### src/rtl/inst_loader.sv
// inst_loader: program loader for the Inst_mem load port.
// Accepts a byte stream (2-byte little-endian word count, then count words
// sent LSB first), writes the words into instruction memory starting at
// address 0, zero-fills the remaining words, waits HOLD_CYCLES, then releases
// the CPU reset so the core fetches from address 0.
// Ports:
//   clk, rst         rising-edge clock, synchronous active-high reset
//   start            one-cycle load request (honoured in IDLE and RUN)
//   byte_valid/data  incoming stream byte
//   byte_ready       loader accepts a byte this cycle
//   mem_wr_en        memory write strobe (also the load-port mux select)
//   mem_addr         word-aligned byte address of the write
//   mem_wdata        word being written
//   cpu_rst_n        active-low CPU reset, 1 while RUN
//   busy             load in progress
//   err              sticky: header count exceeded DEPTH
module inst_loader #(
  parameter int unsigned DEPTH       = 256,
  parameter int unsigned HOLD_CYCLES = 2
) (
  input  logic        clk,
  input  logic        rst,
  input  logic        start,
  input  logic        byte_valid,
  input  logic [7:0]  byte_data,
  output logic        byte_ready,
  output logic        mem_wr_en,
  output logic [31:0] mem_addr,
  output logic [31:0] mem_wdata,
  output logic        cpu_rst_n,
  output logic        busy,
  output logic        err
);

  localparam int unsigned IW = $clog2(DEPTH) + 1;
  localparam int unsigned HW = (HOLD_CYCLES > 1) ? $clog2(HOLD_CYCLES) : 1;
  localparam logic [IW-1:0] DEPTH_I   = IW'(DEPTH);
  localparam logic [15:0]   DEPTH_16  = 16'(DEPTH);
  localparam logic [16:0]   DEPTH_17  = 17'(DEPTH);
  localparam logic [HW-1:0] HOLD_LAST = HW'(HOLD_CYCLES - 1);

  typedef enum logic [3:0] {
    S_IDLE, S_HDR0, S_HDR1, S_DATA, S_WRITE, S_DRAIN, S_FILL, S_HOLD, S_RUN
  } state_t;

  state_t        state_q, state_d;
  logic [7:0]    count_lo_q, count_lo_d;
  logic [IW-1:0] eff_q, eff_d;
  logic [IW-1:0] idx_q, idx_d;
  logic [1:0]    byte_cnt_q, byte_cnt_d;
  logic [31:0]   word_q, word_d;
  logic [17:0]   drain_q, drain_d;
  logic          excess_q, excess_d;
  logic [HW-1:0] hold_q, hold_d;

  logic          byte_ready_q, byte_ready_d;
  logic          mem_wr_en_q, mem_wr_en_d;
  logic [31:0]   mem_addr_q, mem_addr_d;
  logic [31:0]   mem_wdata_q, mem_wdata_d;
  logic          cpu_rst_n_q, cpu_rst_n_d;
  logic          busy_q, busy_d;
  logic          err_q, err_d;

  logic          xfer;
  logic [15:0]   count_full;
  logic          over;

  assign xfer       = byte_valid & byte_ready_q;
  assign count_full = {byte_data, count_lo_q};
  assign over       = {1'b0, count_full} > DEPTH_17;

  always_comb begin
    state_d    = state_q;
    count_lo_d = count_lo_q;
    eff_d      = eff_q;
    idx_d      = idx_q;
    byte_cnt_d = byte_cnt_q;
    word_d     = word_q;
    drain_d    = drain_q;
    excess_d   = excess_q;
    hold_d     = hold_q;
    err_d      = err_q;

    unique case (state_q)
      S_IDLE, S_RUN: begin
        if (start) begin
          state_d    = S_HDR0;
          idx_d      = '0;
          byte_cnt_d = '0;
          err_d      = 1'b0;
        end
      end
      S_HDR0: begin
        if (xfer) begin
          count_lo_d = byte_data;
          state_d    = S_HDR1;
        end
      end
      S_HDR1: begin
        if (xfer) begin
          err_d    = over;
          excess_d = over;
          eff_d    = over ? DEPTH_I : IW'(count_full);
          // Excess words are drained as bytes: (count - DEPTH) * 4.
          drain_d  = {count_full - DEPTH_16, 2'b00};
          state_d  = (count_full == 16'd0) ? S_FILL : S_DATA;
        end
      end
      S_DATA: begin
        if (xfer) begin
          word_d[{byte_cnt_q, 3'b000} +: 8] = byte_data;
          byte_cnt_d = byte_cnt_q + 1'b1;
          if (byte_cnt_q == 2'd3) state_d = S_WRITE;
        end
      end
      S_WRITE: begin
        idx_d  = idx_q + 1'b1;
        hold_d = '0;
        if (idx_d < eff_q)       state_d = S_DATA;
        else if (excess_q)       state_d = S_DRAIN;
        else if (idx_d < DEPTH_I) state_d = S_FILL;
        else                     state_d = S_HOLD;
      end
      S_DRAIN: begin
        hold_d = '0;
        if (xfer) begin
          drain_d = drain_q - 1'b1;
          if (drain_q == 18'd1) state_d = (idx_q < DEPTH_I) ? S_FILL : S_HOLD;
        end
      end
      S_FILL: begin
        idx_d  = idx_q + 1'b1;
        hold_d = '0;
        if (idx_d == DEPTH_I) state_d = S_HOLD;
      end
      S_HOLD: begin
        if (hold_q == HOLD_LAST) state_d = S_RUN;
        else                     hold_d  = hold_q + 1'b1;
      end
      default: state_d = S_IDLE;
    endcase

    // Outputs are registered copies of what the next state presents, so each
    // state's outputs appear in the same cycle the state itself is occupied.
    byte_ready_d = (state_d == S_HDR0) || (state_d == S_HDR1) ||
                   (state_d == S_DATA) || (state_d == S_DRAIN);
    mem_wr_en_d  = (state_d == S_WRITE) || (state_d == S_FILL);
    mem_addr_d   = mem_wr_en_d ? 32'({idx_d, 2'b00}) : '0;
    mem_wdata_d  = (state_d == S_WRITE) ? word_d : '0;
    cpu_rst_n_d  = (state_d == S_RUN);
    busy_d       = (state_d != S_IDLE) && (state_d != S_RUN);
  end

  always_ff @(posedge clk) begin
    if (rst) begin
      state_q      <= S_IDLE;
      count_lo_q   <= '0;
      eff_q        <= '0;
      idx_q        <= '0;
      byte_cnt_q   <= '0;
      word_q       <= '0;
      drain_q      <= '0;
      excess_q     <= 1'b0;
      hold_q       <= '0;
      byte_ready_q <= 1'b0;
      mem_wr_en_q  <= 1'b0;
      mem_addr_q   <= '0;
      mem_wdata_q  <= '0;
      cpu_rst_n_q  <= 1'b0;
      busy_q       <= 1'b0;
      err_q        <= 1'b0;
    end else begin
      state_q      <= state_d;
      count_lo_q   <= count_lo_d;
      eff_q        <= eff_d;
      idx_q        <= idx_d;
      byte_cnt_q   <= byte_cnt_d;
      word_q       <= word_d;
      drain_q      <= drain_d;
      excess_q     <= excess_d;
      hold_q       <= hold_d;
      byte_ready_q <= byte_ready_d;
      mem_wr_en_q  <= mem_wr_en_d;
      mem_addr_q   <= mem_addr_d;
      mem_wdata_q  <= mem_wdata_d;
      cpu_rst_n_q  <= cpu_rst_n_d;
      busy_q       <= busy_d;
      err_q        <= err_d;
    end
  end

  assign byte_ready = byte_ready_q;
  assign mem_wr_en  = mem_wr_en_q;
  assign mem_addr   = mem_addr_q;
  assign mem_wdata  = mem_wdata_q;
  assign cpu_rst_n  = cpu_rst_n_q;
  assign busy       = busy_q;
  assign err        = err_q;

endmodule

### config.mk
export PLATFORM = asap7
export DESIGN_NAME = inst_loader
export DESIGN_NICKNAME = d
export VERILOG_FILES = /design/src/rtl/inst_loader.sv
export SDC_FILE = /design/constraint.sdc
export NUM_CORES = 1
export LEC_CHECK = 0
export BUFFER_PORTS_ARGS = -buffer_cell BUFx4_ASAP7_75t_R
export CELL_PAD_IN_SITES_DETAIL_PLACEMENT = 0
export CELL_PAD_IN_SITES_GLOBAL_PLACEMENT = 1
export CORE_ASPECT_RATIO = 1.5
export CORE_MARGIN = 3
export CORE_UTILIZATION = 46
export CORNER = BC
export CTS_CLUSTER_DIAMETER = 30
export DETAILED_ROUTE_END_ITERATION = 8
export HOLD_SLACK_MARGIN = 2.0
export PLACE_DENSITY = 0.82
export SYNTH_ARGS = -nofsm -noshare
export SYNTH_HDL_FRONTEND = slang
export SYNTH_SLANG_ARGS = --single-unit
### constraint.sdc
# times in ps, capacitances in fF
create_clock -name clk -period 370 [get_ports clk]
set_input_delay 37 -clock clk [delete_from_list [all_inputs] [get_ports clk]]
set_output_delay 37 -clock clk [all_outputs]
set_load 5 [all_outputs]
Yosys cells after proc, flatten, opt, wreduce, memory -nomap -nowiden
Cells that the tools add are included.
{"block": "classes", "add_sub_neg": 6, "n_lt_le_gt_ge": 4, "n_eq_ne": 23, "n_shift": 2, "muxes": 32, "bitwise": 3, "n_reduce_logical": 22}
{"cell": "2-to-1 mux 32 bit", "n": 2}
{"cell": "2-to-1 mux 18 bit", "n": 2}
{"cell": "2-to-1 mux 4 bit", "n": 9}
{"cell": "one-hot mux 18 bit (2 select lines)", "n": 1}
{"cell": "bitwise mux 32 bit", "n": 1}
{"cell": "one-hot mux 4 bit (8 select lines)", "n": 1}
{"cell": "variable shift 8 x 7 -> 32 bit (first input constant)", "n": 1}
{"cell": "variable part select 8 x 7 -> 32 bit", "n": 1}
{"cell": "equality test 4 x 3 -> 1 bit (second input constant)", "n": 7}
{"cell": "equality test 18 x 1 -> 1 bit (second input constant)", "n": 1}
{"cell": "< comparator 9 bit (second input constant)", "n": 2}
{"cell": "2-to-1 mux 9 bit", "n": 2}
{"cell": "one-hot mux 9 bit (2 select lines)", "n": 1}
{"cell": "subtractor 18 x 1 -> 18 bit (second input constant)", "n": 1}
{"cell": "equality test 4 x 2 -> 1 bit (second input constant)", "n": 4}
{"cell": "> comparator 16 x 9 -> 1 bit (second input constant)", "n": 1}
{"cell": "logical NOT 16 bit", "n": 1}
{"cell": "subtractor 16 x 9 -> 16 bit (second input constant)", "n": 1}
{"cell": "adder 9 x 1 -> 9 bit (second input constant)", "n": 1}
{"cell": "equality test 9 bit (second input constant)", "n": 1}
{"cell": "< comparator 9 bit", "n": 1}
{"cell": "AND reduction 3 bit", "n": 3}
{"cell": "equality test 4 x 1 -> 1 bit (second input constant)", "n": 2}
{"cell": "equality test 4 bit (second input constant)", "n": 2}
{"cell": "21 further kinds", "n": 43}
{"block": "word_totals", "register_bits": 153, "elab_cells": 109}

Longest topological paths before layout
Gate-level depths: netlist of run 1.
{"block": "depth", "ltp_word": 10, "ltp_mapped": 12}

Least setup slack after synthesis of run 1
Ideal clock, no wire load.
{"block": "synth_path", "kind": "flip-flop to flip-flop", "startpoint": "register idx_q[2]", "endpoint": "register mem_addr_q[3], in the netlist mem_addr[3]", "setup_time_ps": 15.3, "t_arrival_ps": 266.7, "required_ps": 354.7, "setup_slack_ps": 88.0, "path_stages_with_launch": 13, "n_path_buf": 3, "synth_period_minus_slack_ps": 282.0, "path_cell_list": "DFFHQNx1 BUFx6f OR5x1 BUFx6f OR3x2 XNOR2x1 AOI221x1 OR2x2 AO21x1 AO21x2 INVx2 BUFx6f AND3x2"}
{"block": "synth_via", "elab_chain_cells": 10, "elab_cells_between_ends": 18, "cone_classes": "1 x add/sub; 3 x order compare; 3 x eq/ne; 8 x mux; 1 x bitwise; 2 x reduce/logical"}
{"element": "start, declared", "line_no": "49", "rtl": "logic [IW-1:0] idx_q, idx_d;"}
{"element": "start signal, assigned", "line_no": "176", "rtl": "idx_q <= idx_d;"}
{"element": "adder 9 x 1 -> 9 bit", "line_no": "117, 132"}
{"element": "< comparator 9 bit", "line_no": "121", "rtl": "else if (idx_d < DEPTH_I) state_d = S_FILL;"}
{"element": "2-to-1 mux 1 bit", "line_no": "121"}
{"element": "2-to-1 mux 2 bit", "line_no": "120", "rtl": "else if (excess_q) state_d = S_DRAIN;"}
{"element": "2-to-1 mux 3 bit", "line_no": "119", "rtl": "if (idx_d < eff_q) state_d = S_DATA;"}
{"element": "one-hot mux 4 bit (8 select lines) (*)", "line_no": "84", "rtl": "unique case (state_q)"}
{"element": "equality test 4 x 3 -> 1 bit", "line_no": "147", "rtl": "mem_wr_en_d = (state_d == S_WRITE) || (state_d == S_FILL);"}
{"element": "logical OR 1 bit (*)", "line_no": "147"}
{"element": "NOT 1 bit (no line) (*)"}
{"element": "OR reduction 2 bit (no line) (*)"}
{"element": "end signal, assigned", "line_no": "184", "rtl": "mem_addr_q <= mem_addr_d;"}
{"element": "end, declared", "line_no": "58", "rtl": "logic [31:0] mem_addr_q, mem_addr_d;"}
Every way passes the cells marked *; elsewhere a longest branch is shown, timed or not.
A chain may end at the register's enable or synchronous reset.

Final worst setup path of run 1
{"block": "layout_path", "startpoint": "register idx_q[2]", "endpoint": "register mem_addr_q[4], in the netlist mem_addr[4]"}
{"block": "layout_via", "elab_chain_cells": 10, "elab_cells_between_ends": 20, "cone_classes": "1 x add/sub; 3 x order compare; 3 x eq/ne; 10 x mux; 1 x bitwise; 2 x reduce/logical"}
{"element": "adder 9 x 1 -> 9 bit", "line_no": "117, 132"}
{"element": "< comparator 9 bit", "line_no": "121"}
{"element": "2-to-1 mux 1 bit", "line_no": "121"}
{"element": "2-to-1 mux 2 bit", "line_no": "120"}
{"element": "2-to-1 mux 3 bit", "line_no": "119"}
{"element": "one-hot mux 4 bit (8 select lines)", "line_no": "84"}
{"element": "equality test 4 x 3 -> 1 bit", "line_no": "147"}
{"element": "logical OR 1 bit", "line_no": "147"}
{"element": "NOT 1 bit (no line)"}
{"element": "OR reduction 2 bit (no line)"}
Several ways; a longest one is shown, not always the timed one.

==> impl_metrics.json, run 1 <==
{
  "path_cells": "OR5x1 -> OR3x2 -> XNOR2x1 -> AOI221x1 -> OR2x2 -> AO21x1 -> AO21x2 -> INVx2 -> AND3x2",
  "route.vias.total": 6126,
  "worstPathMaxFanout": 11,
  "syn-cell-area_um2": 89.5,
  "setup_viol": 0,
  "worst_hold_path_type": "input port to register",
  "placed_area_um2": 93.4,
  "critical-path-slowest-cell": "OR5x1",
  "crit_start": "idx_q[2]",
  "ys_warn_count": 1,
  "grt_max_degree": 32,
  "worst_hold_slack_ps": 2.81,
  "layout_commonest_cell": "DFFHQNx1",
  "cts_setup_buffers": 0,
  "arrival_ps": 358,
  "vias_per_cell": 6.84,
  "cts_inserted_buffers": 17,
  "max_stage_delay_ps": 58,
  "drc": 0,
  "top_usage_layer": "M3",
  "clkTransAtPathRegs_ps": 12,
  "synth_top_area_share_pct": 39.4,
  "die_h_um": 23.1,
  "cts_buffer_depth": 2,
  "drive_above_1_share_pct": 30.4,
  "rows": 62,
  "start_util_pct": 47.1,
  "cts_resized": 0,
  "final_cell_area_um2": 101,
  "design.core.area_um2": 190,
  "mostFrequentLayoutCells": "DFFHQNx1 (121), INVx1 (111), NAND2x1 (77)",
  "avgRoutedWirePerCell_um": 2.21,
  "yosys-top-cells-area": "DFFHQNx1 (39%), NAND2x1 (7.5%), BUFx2 (6.8%)",
  "critPathKind": "register to register",
  "finalCritPeriodShare_pct": 82.3,
  "yosys_most_used_dff": "DFFHQNx1",
  "irDropWorstVdd_mv": 4.89,
  "rsz0062_at_grt": "no",
  "r2r-start": "idx_q[2]",
  "grtUsagem2_pct": 10.6,
  "tightest_slew_ps": 109,
  "yosysTopAreaCell": "DFFHQNx1",
  "hpwl_mm": 1.49,
  "portBuffers": 57,
  "hold_path.startpoint": "rst",
  "power.total_mw": 1.21,
  "grt_pass1_wl_mm": 3.04,
  "cts_tree": "done",
  "required_ps": 423,
  "slew_viol_final": 0,
  "clock_skew_ps": 5.24,
  "grt_usage_pct": 5.96,
  "ctsHoldBuffers": 9,
  "maxCapViolations": 0,
  "cts_max_level": 4,
  "period_minus_slack_ps": 305,
  "max_slew_margin_pct": 65.9,
  "setup.worst_path.end_class": "register",
  "antenna_cells": 0,
  "antenna_left": 0,
  "ios": 81,
  "cp_top_family": "simple AND/OR/NAND/NOR gates",
  "dr.first_iter.drc_count": 122,
  "cts_root_buf": "BUFx4",
  "synth.ff_latch_count": 121,
  "critPathBufInv": 1,
  "grt_pass1_vias": 5873,
  "grt_overflow": 0,
  "finalSetupTns_ps": 0,
  "ys_seq_area_share_pct": 39.4,
  "timing.reg2reg.setup_slack_ps": 65,
  "synthDistinctLibCells": 45,
  "postSynthAreaPerCell_um2": 0.122,
  "m3_usage_pct": 13.3,
  "post-route-util_pct": 53.2,
  "detail_route.first_pass.iterations": 4,
  "syn_inst": 735,
  "routed_wl_mm": 1.98,
  "start_kind": "register",
  "async_reset_ff_share_pct": 0,
  "max_freq_ghz": 3.28,
  "hold_viol": 0,
  "fp.dieW_um": 17.4,
  "p_per_area_mw_per_mm2": 12000,
  "area_growth_pct": 12.8,
  "power.leakage_nw": 66.6,
  "cts_num_sinks": 121,
  "place_congestion": 0.558,
  "nets": 770,
  "die-area_um2": 401,
  "clk_latency_ps": 63,
  "m4_usage_pct": 2.87,
  "status": "complete, no violations"
}
final cells by class:
class	count	area, µm²
clock buffer	22	4.99
clock inverter	10	1.91
fill	956	88.9
inverter	114	5.03
sequential	121	35.3
multi-input combinational	407	41.9
tap	124	3.62
tie	23	1.01
timing repair buffer	74	7.17
metrics by stage:
step / setup slack [ps] / instances
final: 65.4 / 895
after global placement: 65.9 / 854
after detailed placement: 62.6 / 854
after CTS: 66.1 / 895
after floorplan: 88.0 / 757
after global routing: 57.3 / 895
power by group:
part           internal [mW]  switching, mW
combinational         0.0187         0.0379
sequential             0.496        0.00292
clock                  0.407          0.247
flip-flops by register name, summed over array words and instances, names as in the netlist:
name and cells:
busy 1, byte_cnt_q 2, byte_ready 1, count_lo_q 8, drain_q 18, eff_q 9
err 1, excess_q 1, hold_q 1, idx_q 9, mem_addr 9, mem_wdata 32
mem_wr_en 1, state_q 4, word_q 24
cell usage after synthesis, drive strengths merged, types with 14 or more instances:
cell type	number
DFFHQN	121
INV	114
BUF	92
NAND2	77
AND2	38
AO21	36
OA211	36
OR3	30
AND3	29
NOR2	22
OAI21	20
OA21	19
AO221	14
worst paths after layout:
path | to | depth (start not counted)
worst min register to register | err | 2
worst max register to register | mem_addr[4] | 9
worst min-delay path | err | 2
worst max-delay path | mem_addr[4] | 9
cell families (layout without fill, tap and decap cells):
kind of cell           after synthesis  after routing  share of synthesized area (%)
AO/OA/AOI/OAI                      159            159                           20.5
other                                1             23                         0.0489
XOR/XNOR                            11             11                           2.00
buffers and inverters              206            220                           13.6
AND/OR/NAND/NOR                    237            237                           24.4
flip-flops                         121            121                           39.4
metal layers:
layer | vias up | wire, µm
M7 | - | 0
M6 | 0 | 0
M5 | 0 | 79
M4 | 75 | 212
M3 | 362 | 1050
M2 | 3275 | 637
M1 | 2414 | -
worst register-to-register path: stages, from the launching register on:
cell	delay, ps
DFFHQNx1	55
OR5x1	59
OR3x2	41
XNOR2x1	16
AOI221x1	15
OR2x2	23
AO21x1	22
AO21x2	23
INVx2	16
AND3x2	27
(Power assumes the default switching activity.)
==> run 2, diff against run 1 <==
Settings changed: ABC_AREA set to 1.
Clock period 370 ps to 310 ps, I/O delays scaled along.
==> run 2 against run 1 <==
  * Register-to-register slack got worse by 42 ps
  * Utilization rose by 2.7 points
  * Synthesized area fell by 3.1%
  * Clock power rose by 25%
  * Critical path type unchanged
==> impl_metrics.json, run 2 <==
{
  "status": "complete, no violations",
  "avgRoutedWirePerCell_um": 2.08,
  "yosys_most_used_dff": "DFFHQNx1",
  "area_growth_pct": 18.6,
  "mostFrequentLayoutCells": "INVx1 (122), DFFHQNx1 (121), NAND2x1 (68)",
  "die_h_um": 22.8,
  "max_freq_ghz": 3.49,
  "largest_reg_flops": 32,
  "period_minus_slack_ps": 287,
  "worstPathMaxFanout": 10,
  "drc": 0,
  "layout_commonest_cell": "INVx1",
  "rows": 61,
  "synth_top_area_share_pct": 40.7,
  "fp.dieW_um": 17.2,
  "irDropWorstVdd_mv": 6.50,
  "slew_viol_final": 0,
  "cts_num_sinks": 121,
  "finalSetupTns_ps": 0,
  "ios": 81,
  "antenna_left": 0,
  "yosysTopAreaCell": "DFFHQNx1",
  "ys_warn_count": 1,
  "vias_per_cell": 6.43,
  "routed_wl_mm": 1.90,
  "setup_viol": 0,
  "synth_top_cells_by_count": "INVx1 (122), DFFHQNx1 (121), NAND2x1 (68)",
  "cts_inserted_buffers": 17,
  "worst_hold_slack_ps": 3.74,
  "hpwl_mm": 1.46,
  "route.vias.total": 5867,
  "synth_most_common_cell": "INVx1",
  "clkTransAtPathRegs_ps": 12,
  "design.core.area_um2": 184,
  "yosys.area_share.simple_pct": 26.8,
  "synth.ff_latch_count": 121,
  "cts_resized": 0,
  "arrival_ps": 339,
  "clock_skew_ps": 4.60,
  "tightest_slew_ps": 97.3,
  "nets": 789,
  "finalCritPeriodShare_pct": 92.5,
  "synth_comb_area_leader": "simple AND/OR/NAND/NOR gates",
  "worst_hold_path_type": "input port to register",
  "ys_seq_area_share_pct": 40.7,
  "dr.first_iter.drc_count": 119,
  "hold_viol": 0,
  "placed_area_um2": 94.4,
  "reg2regPathDepth": 13,
  "cts_buffer_depth": 2,
  "critPathKind": "register to register",
  "start_kind": "register",
  "synth-xor-area-share_pct": 1.85,
  "postSynthAreaPerCell_um2": 0.124,
  "setup.worst_path.end_class": "register",
  "post-route-util_pct": 55.9,
  "syn_inst": 702,
  "final_cell_area_um2": 103,
  "grt_max_degree": 45,
  "start_util_pct": 47.1,
  "syn-cell-area_um2": 86.7,
  "cts_tree": "done",
  "required_ps": 362,
  "grt_pass1_wl_mm": 3.01,
  "rsz0062_at_grt": "no",
  "max_slew_margin_pct": 69.6,
  "async_reset_ff_share_pct": 0,
  "cts_max_level": 4,
  "synthDistinctLibCells": 33,
  "cts_root_buf": "BUFx4",
  "drive_above_1_share_pct": 32.5,
  "synth_compound_gate_area_share_pct": 20.1,
  "maxCapViolations": 0,
  "grt_overflow": 0,
  "power.leakage_nw": 68.3,
  "portBuffers": 57,
  "clk_latency_ps": 63,
  "die-area_um2": 393,
  "grt_pass1_vias": 5798,
  "antenna_cells": 0,
  "grt_usage_pct": 5.87,
  "yosys-top-cells-area": "DFFHQNx1 (41%), NAND2x1 (6.9%), AND2x2 (6.5%)",
  "synthAdderAreaFrac_pct": 0,
  "detail_route.first_pass.iterations": 3,
  "p_per_area_mw_per_mm2": 14700,
  "power.total_mw": 1.51,
  "place_congestion": 0.559,
  "whs_path_depth": 3
}
-- run 2: cell count changes in the layout (fill, tap and decap cells not counted), sizes merged, moves of 11 or more --
cell and change:
OR3 -30, AND2 +27, NOR2 +25, AO221 -13, OR2 -12, AOI21 +11
-- run 2: cell families after synthesis --
family,after synthesis
AO/OA/AOI/OAI,155
other,1
buffers and inverters,172
flip-flops,121
AND/OR/NAND/NOR,243
XOR/XNOR,10
-- run 2: cell type report --
cell class / count / area (µm²)
fill: 946 / 81.2
inverter: 124 / 5.45
clock inverter: 11 / 2.32
multi-input combinational: 408 / 42.3
tie: 23 / 1.01
tap: 122 / 3.56
sequential: 121 / 35.3
timing repair buffer: 82 / 7.84
clock buffer: 21 / 5.12
-- run 2: routing by layer --
metal	wire length (µm)	GRT usage [%]	share of wire [%]
M5	54	1.68	2.8
M7	0	0	0
M2	620	10.6	33
M3	1020	12.9	54
M4	204	3.16	11
M6	0	0	0
-- run 2: report_power, final --
group | internal (mW) | switching (mW)
Combinational | 0.0317 | 0.0558
Sequential | 0.597 | 0.00685
Clock | 0.508 | 0.311
Total | 1.14 | 0.373
-- run 2: what timing repair did --
action                                 4_1_cts  5_1_grt
setup buffers                                0        0
hold buffers                                14        1
endpoints found under the hold margin       38        1
-- run 2: final timing paths --
kind / start / endpoint / slack (ps)
setup / recovery: idx_q[2] / mem_addr[3] / 23
hold / removal: byte_data[1] / mem_wdata[25] / 4
setup reg to reg: idx_q[2] / mem_addr[3] / 23
hold reg to reg: drain_q[11] / drain_q[11] / 46
-- run 2: stage by stage --
stage | setup WS [ps] | cells
after global routing | 9.99 | 912
after floorplan | 39.7 | 724
after detailed placement | 22.8 | 865
final | 23.2 | 912
after global placement | 29.0 | 865
after CTS | 25.8 | 911
-- run 2: critical path: stages, from the launching register on --
cell,delay (ps)
DFFHQNx1,55
NOR2x2,25
NAND2x2,20
NOR2x2,15
NAND2x1,22
NAND2x1,12
AOI21x1,14
NOR2x1,12
NAND2x1,12
OAI21x1,13
OAI21x1,19
NAND2x2,13
NOR2x2,20
AND2x2,18
==> run 3, diff against run 2 <==
Settings changed: BUFFER_PORTS_ARGS -buffer_cell BUFx4_ASAP7_75t_R to -buffer_cell BUFx3_ASAP7_75t_R, CORE_UTILIZATION 46 to 50, CTS_CLUSTER_DIAMETER 30 to unset, PLACE_DENSITY 0.82 to 0.87.
Clock period 310 ps to 340 ps, I/O delays scaled along.
==> run 3 against run 2 <==
  * Via count down 0.22%
  * Utilization grew 4.6 points
  * Setup slack gained 23 ps
  * Power decreased by 3.8%
  * Critical path depth fell by 1
  * Flip-flop and latch count unchanged
  * Die area fell by 5.6%
  * Largest power group unchanged
  * Highest routed layer unchanged
==> impl_metrics.json, run 3 (synthesis gave the netlist of run 2 again) <==
{
  "design.core.area_um2": 167,
  "place_congestion": 0.572,
  "setup.worst_path.end_class": "register",
  "whs_path_depth": 3,
  "path_cells": "NOR2x2 -> NAND3x2 -> XOR2x2 -> NAND2x1 -> AOI21x1 -> INVx1 -> NAND2x1 -> OAI21x1 -> OAI21x1 -> NAND2x2 -> NOR2x2 -> AND2x2",
  "rows": 58,
  "critPathKind": "register to register",
  "seq_area_um2": 35.3,
  "fp.dieW_um": 16.8,
  "routed_wl_mm": 1.89,
  "slew_viol_final": 0,
  "clkTransAtPathRegs_ps": 11,
  "cts_resized": 0,
  "maxCapViolations": 0,
  "cts_max_level": 4,
  "grt_max_degree": 36,
  "worst_hold_slack_ps": 8.38,
  "fill_cells": 875,
  "p_per_area_mw_per_mm2": 14300,
  "status": "complete, no violations",
  "rsz0062_at_grt": "no",
  "critical-path-slowest-cell": "DFFHQNx1",
  "ios": 81,
  "grt_pass1_vias": 5653,
  "dp_slack_ps": 45.6,
  "max_stage_delay_ps": 55,
  "route.vias.total": 5854,
  "start_kind": "register",
  "detail_route.first_pass.iterations": 4,
  "period_minus_slack_ps": 294,
  "max_slew_margin_pct": 68.2,
  "cts_inserted_buffers": 17,
  "setup_viol": 0,
  "avgRoutedWirePerCell_um": 2.09,
  "portBuffers": 57,
  "dp.cells": 856,
  "final_cells": 903,
  "tightest_slew_ps": 102,
  "cts_buffer_depth": 2,
  "cts_tree": "done",
  "grt_overflow": 0,
  "worst_hold_path_type": "input port to register",
  "vias_per_cell": 6.48,
  "hold_viol": 0,
  "grt_pass1_wl_mm": 2.96,
  "area_growth_pct": 16.8,
  "mostFrequentLayoutCells": "INVx1 (122), DFFHQNx1 (121), NAND2x1 (68)",
  "drive_above_1_share_pct": 32.3,
  "top_layer": "M5",
  "die-area_um2": 371,
  "dr.first_iter.drc_count": 126,
  "drc": 0,
  "clock_skew_ps": 3.95,
  "layout_commonest_cell": "INVx1",
  "start_util_pct": 51.8,
  "die_h_um": 22.1,
  "arrival_ps": 349,
  "nets": 788,
  "finalSetupTns_ps": 0,
  "finalCritPeriodShare_pct": 86.4,
  "power.leakage_nw": 68.3,
  "reg2regPathDepth": 12,
  "worstPathMaxFanout": 10,
  "cts_setup_buffers": 0,
  "cts_num_sinks": 121,
  "clk_latency_ps": 62,
  "wl_m4_um": 202,
  "required_ps": 396,
  "setup_slack_ps": 46.3,
  "cts_root_buf": "BUFx4",
  "max_freq_ghz": 3.40,
  "largest_reg_flops": 32,
  "hpwl_mm": 1.42,
  "m3WireLength_mm": 1.03,
  "antenna_cells": 0,
  "irDropWorstVdd_mv": 5.01,
  "drt-m2-wl_um": 590,
  "grt_usage_pct": 6.22,
  "multi_input_area_um2": 42.3,
  "antenna_left": 0
}
[run 3: cell types whose count changed in the layout (fill, tap and decap cells not counted), moves of 2 or more]
cell          before  now
BUFx2             15   17
BUFx24             4    6
BUFx12             0    3
BUFx4             58    1
BUFx3              9   64
CKINVDCx5p33       4    0
INVx6              4    0
[run 3: cell type report]
class,instances,share of cell area [%]
clock buffers,27,6.72
clock inverters,3,0.245
inverters,124,5.38
multi-input cells,408,41.8
flip-flops and latches,121,34.8
well taps,116,3.34
tie cells,23,0.993
repair buffers,81,6.75
[run 3: worst paths after layout]
check	from	slack, ps	end
hold / removal	rst	8	drain_q[13]
hold reg to reg	drain_q[11]	47	drain_q[11]
setup reg to reg	idx_q[0]	46	mem_addr[7]
setup / recovery	idx_q[0]	46	mem_addr[7]
[run 3: through the flow]
| stage | utilization, % | cell area (µm²) | total power [mW] |
|---|---|---|---|
| 2_1_floorplan | - | 87.7 | 0.633 |
| 3_3_place_gp | 55.6 | 93.0 | 0.641 |
| 3_5_place_dp | 55.6 | 93.0 | 0.641 |
| 4_1_cts | 60.5 | 101 | 1.46 |
| 5_1_grt | 60.5 | 101 | 1.48 |
| 6_report | 60.5 | 101 | 1.45 |
[run 3: what timing repair did]
| action | CTS | global route |
|---|---|---|
| endpoints found under the hold margin | 39 | 0 |
| setup endpoints to repair | 0 | 0 |
| hold buffers | 17 | 0 |
[run 3: power by group]
group	internal (mW)	switching, mW	total, mW
combinational	0.0280	0.0510	0.0791
clock	0.583	0.240	0.823
sequential	0.545	0.00609	0.551
total	1.16	0.298	1.45
[run 3: critical path: cells and delay by family (launching register included)]
kind	cells	cell delay [ps]
AO/OA/AOI/OAI	3	48
XOR/XNOR	1	35
buffers and inverters	1	10
flip-flops	1	55
AND/OR/NAND/NOR	7	136
[run 3: per-layer routing]
metal / track usage, % / up-vias
M1: - / 2376
M2: 10.7 / 3129
M3: 14.3 / 283
M4: 3.28 / 66
M5: 1.74 / 0
M6: 0 / 0
M7: 0 / -
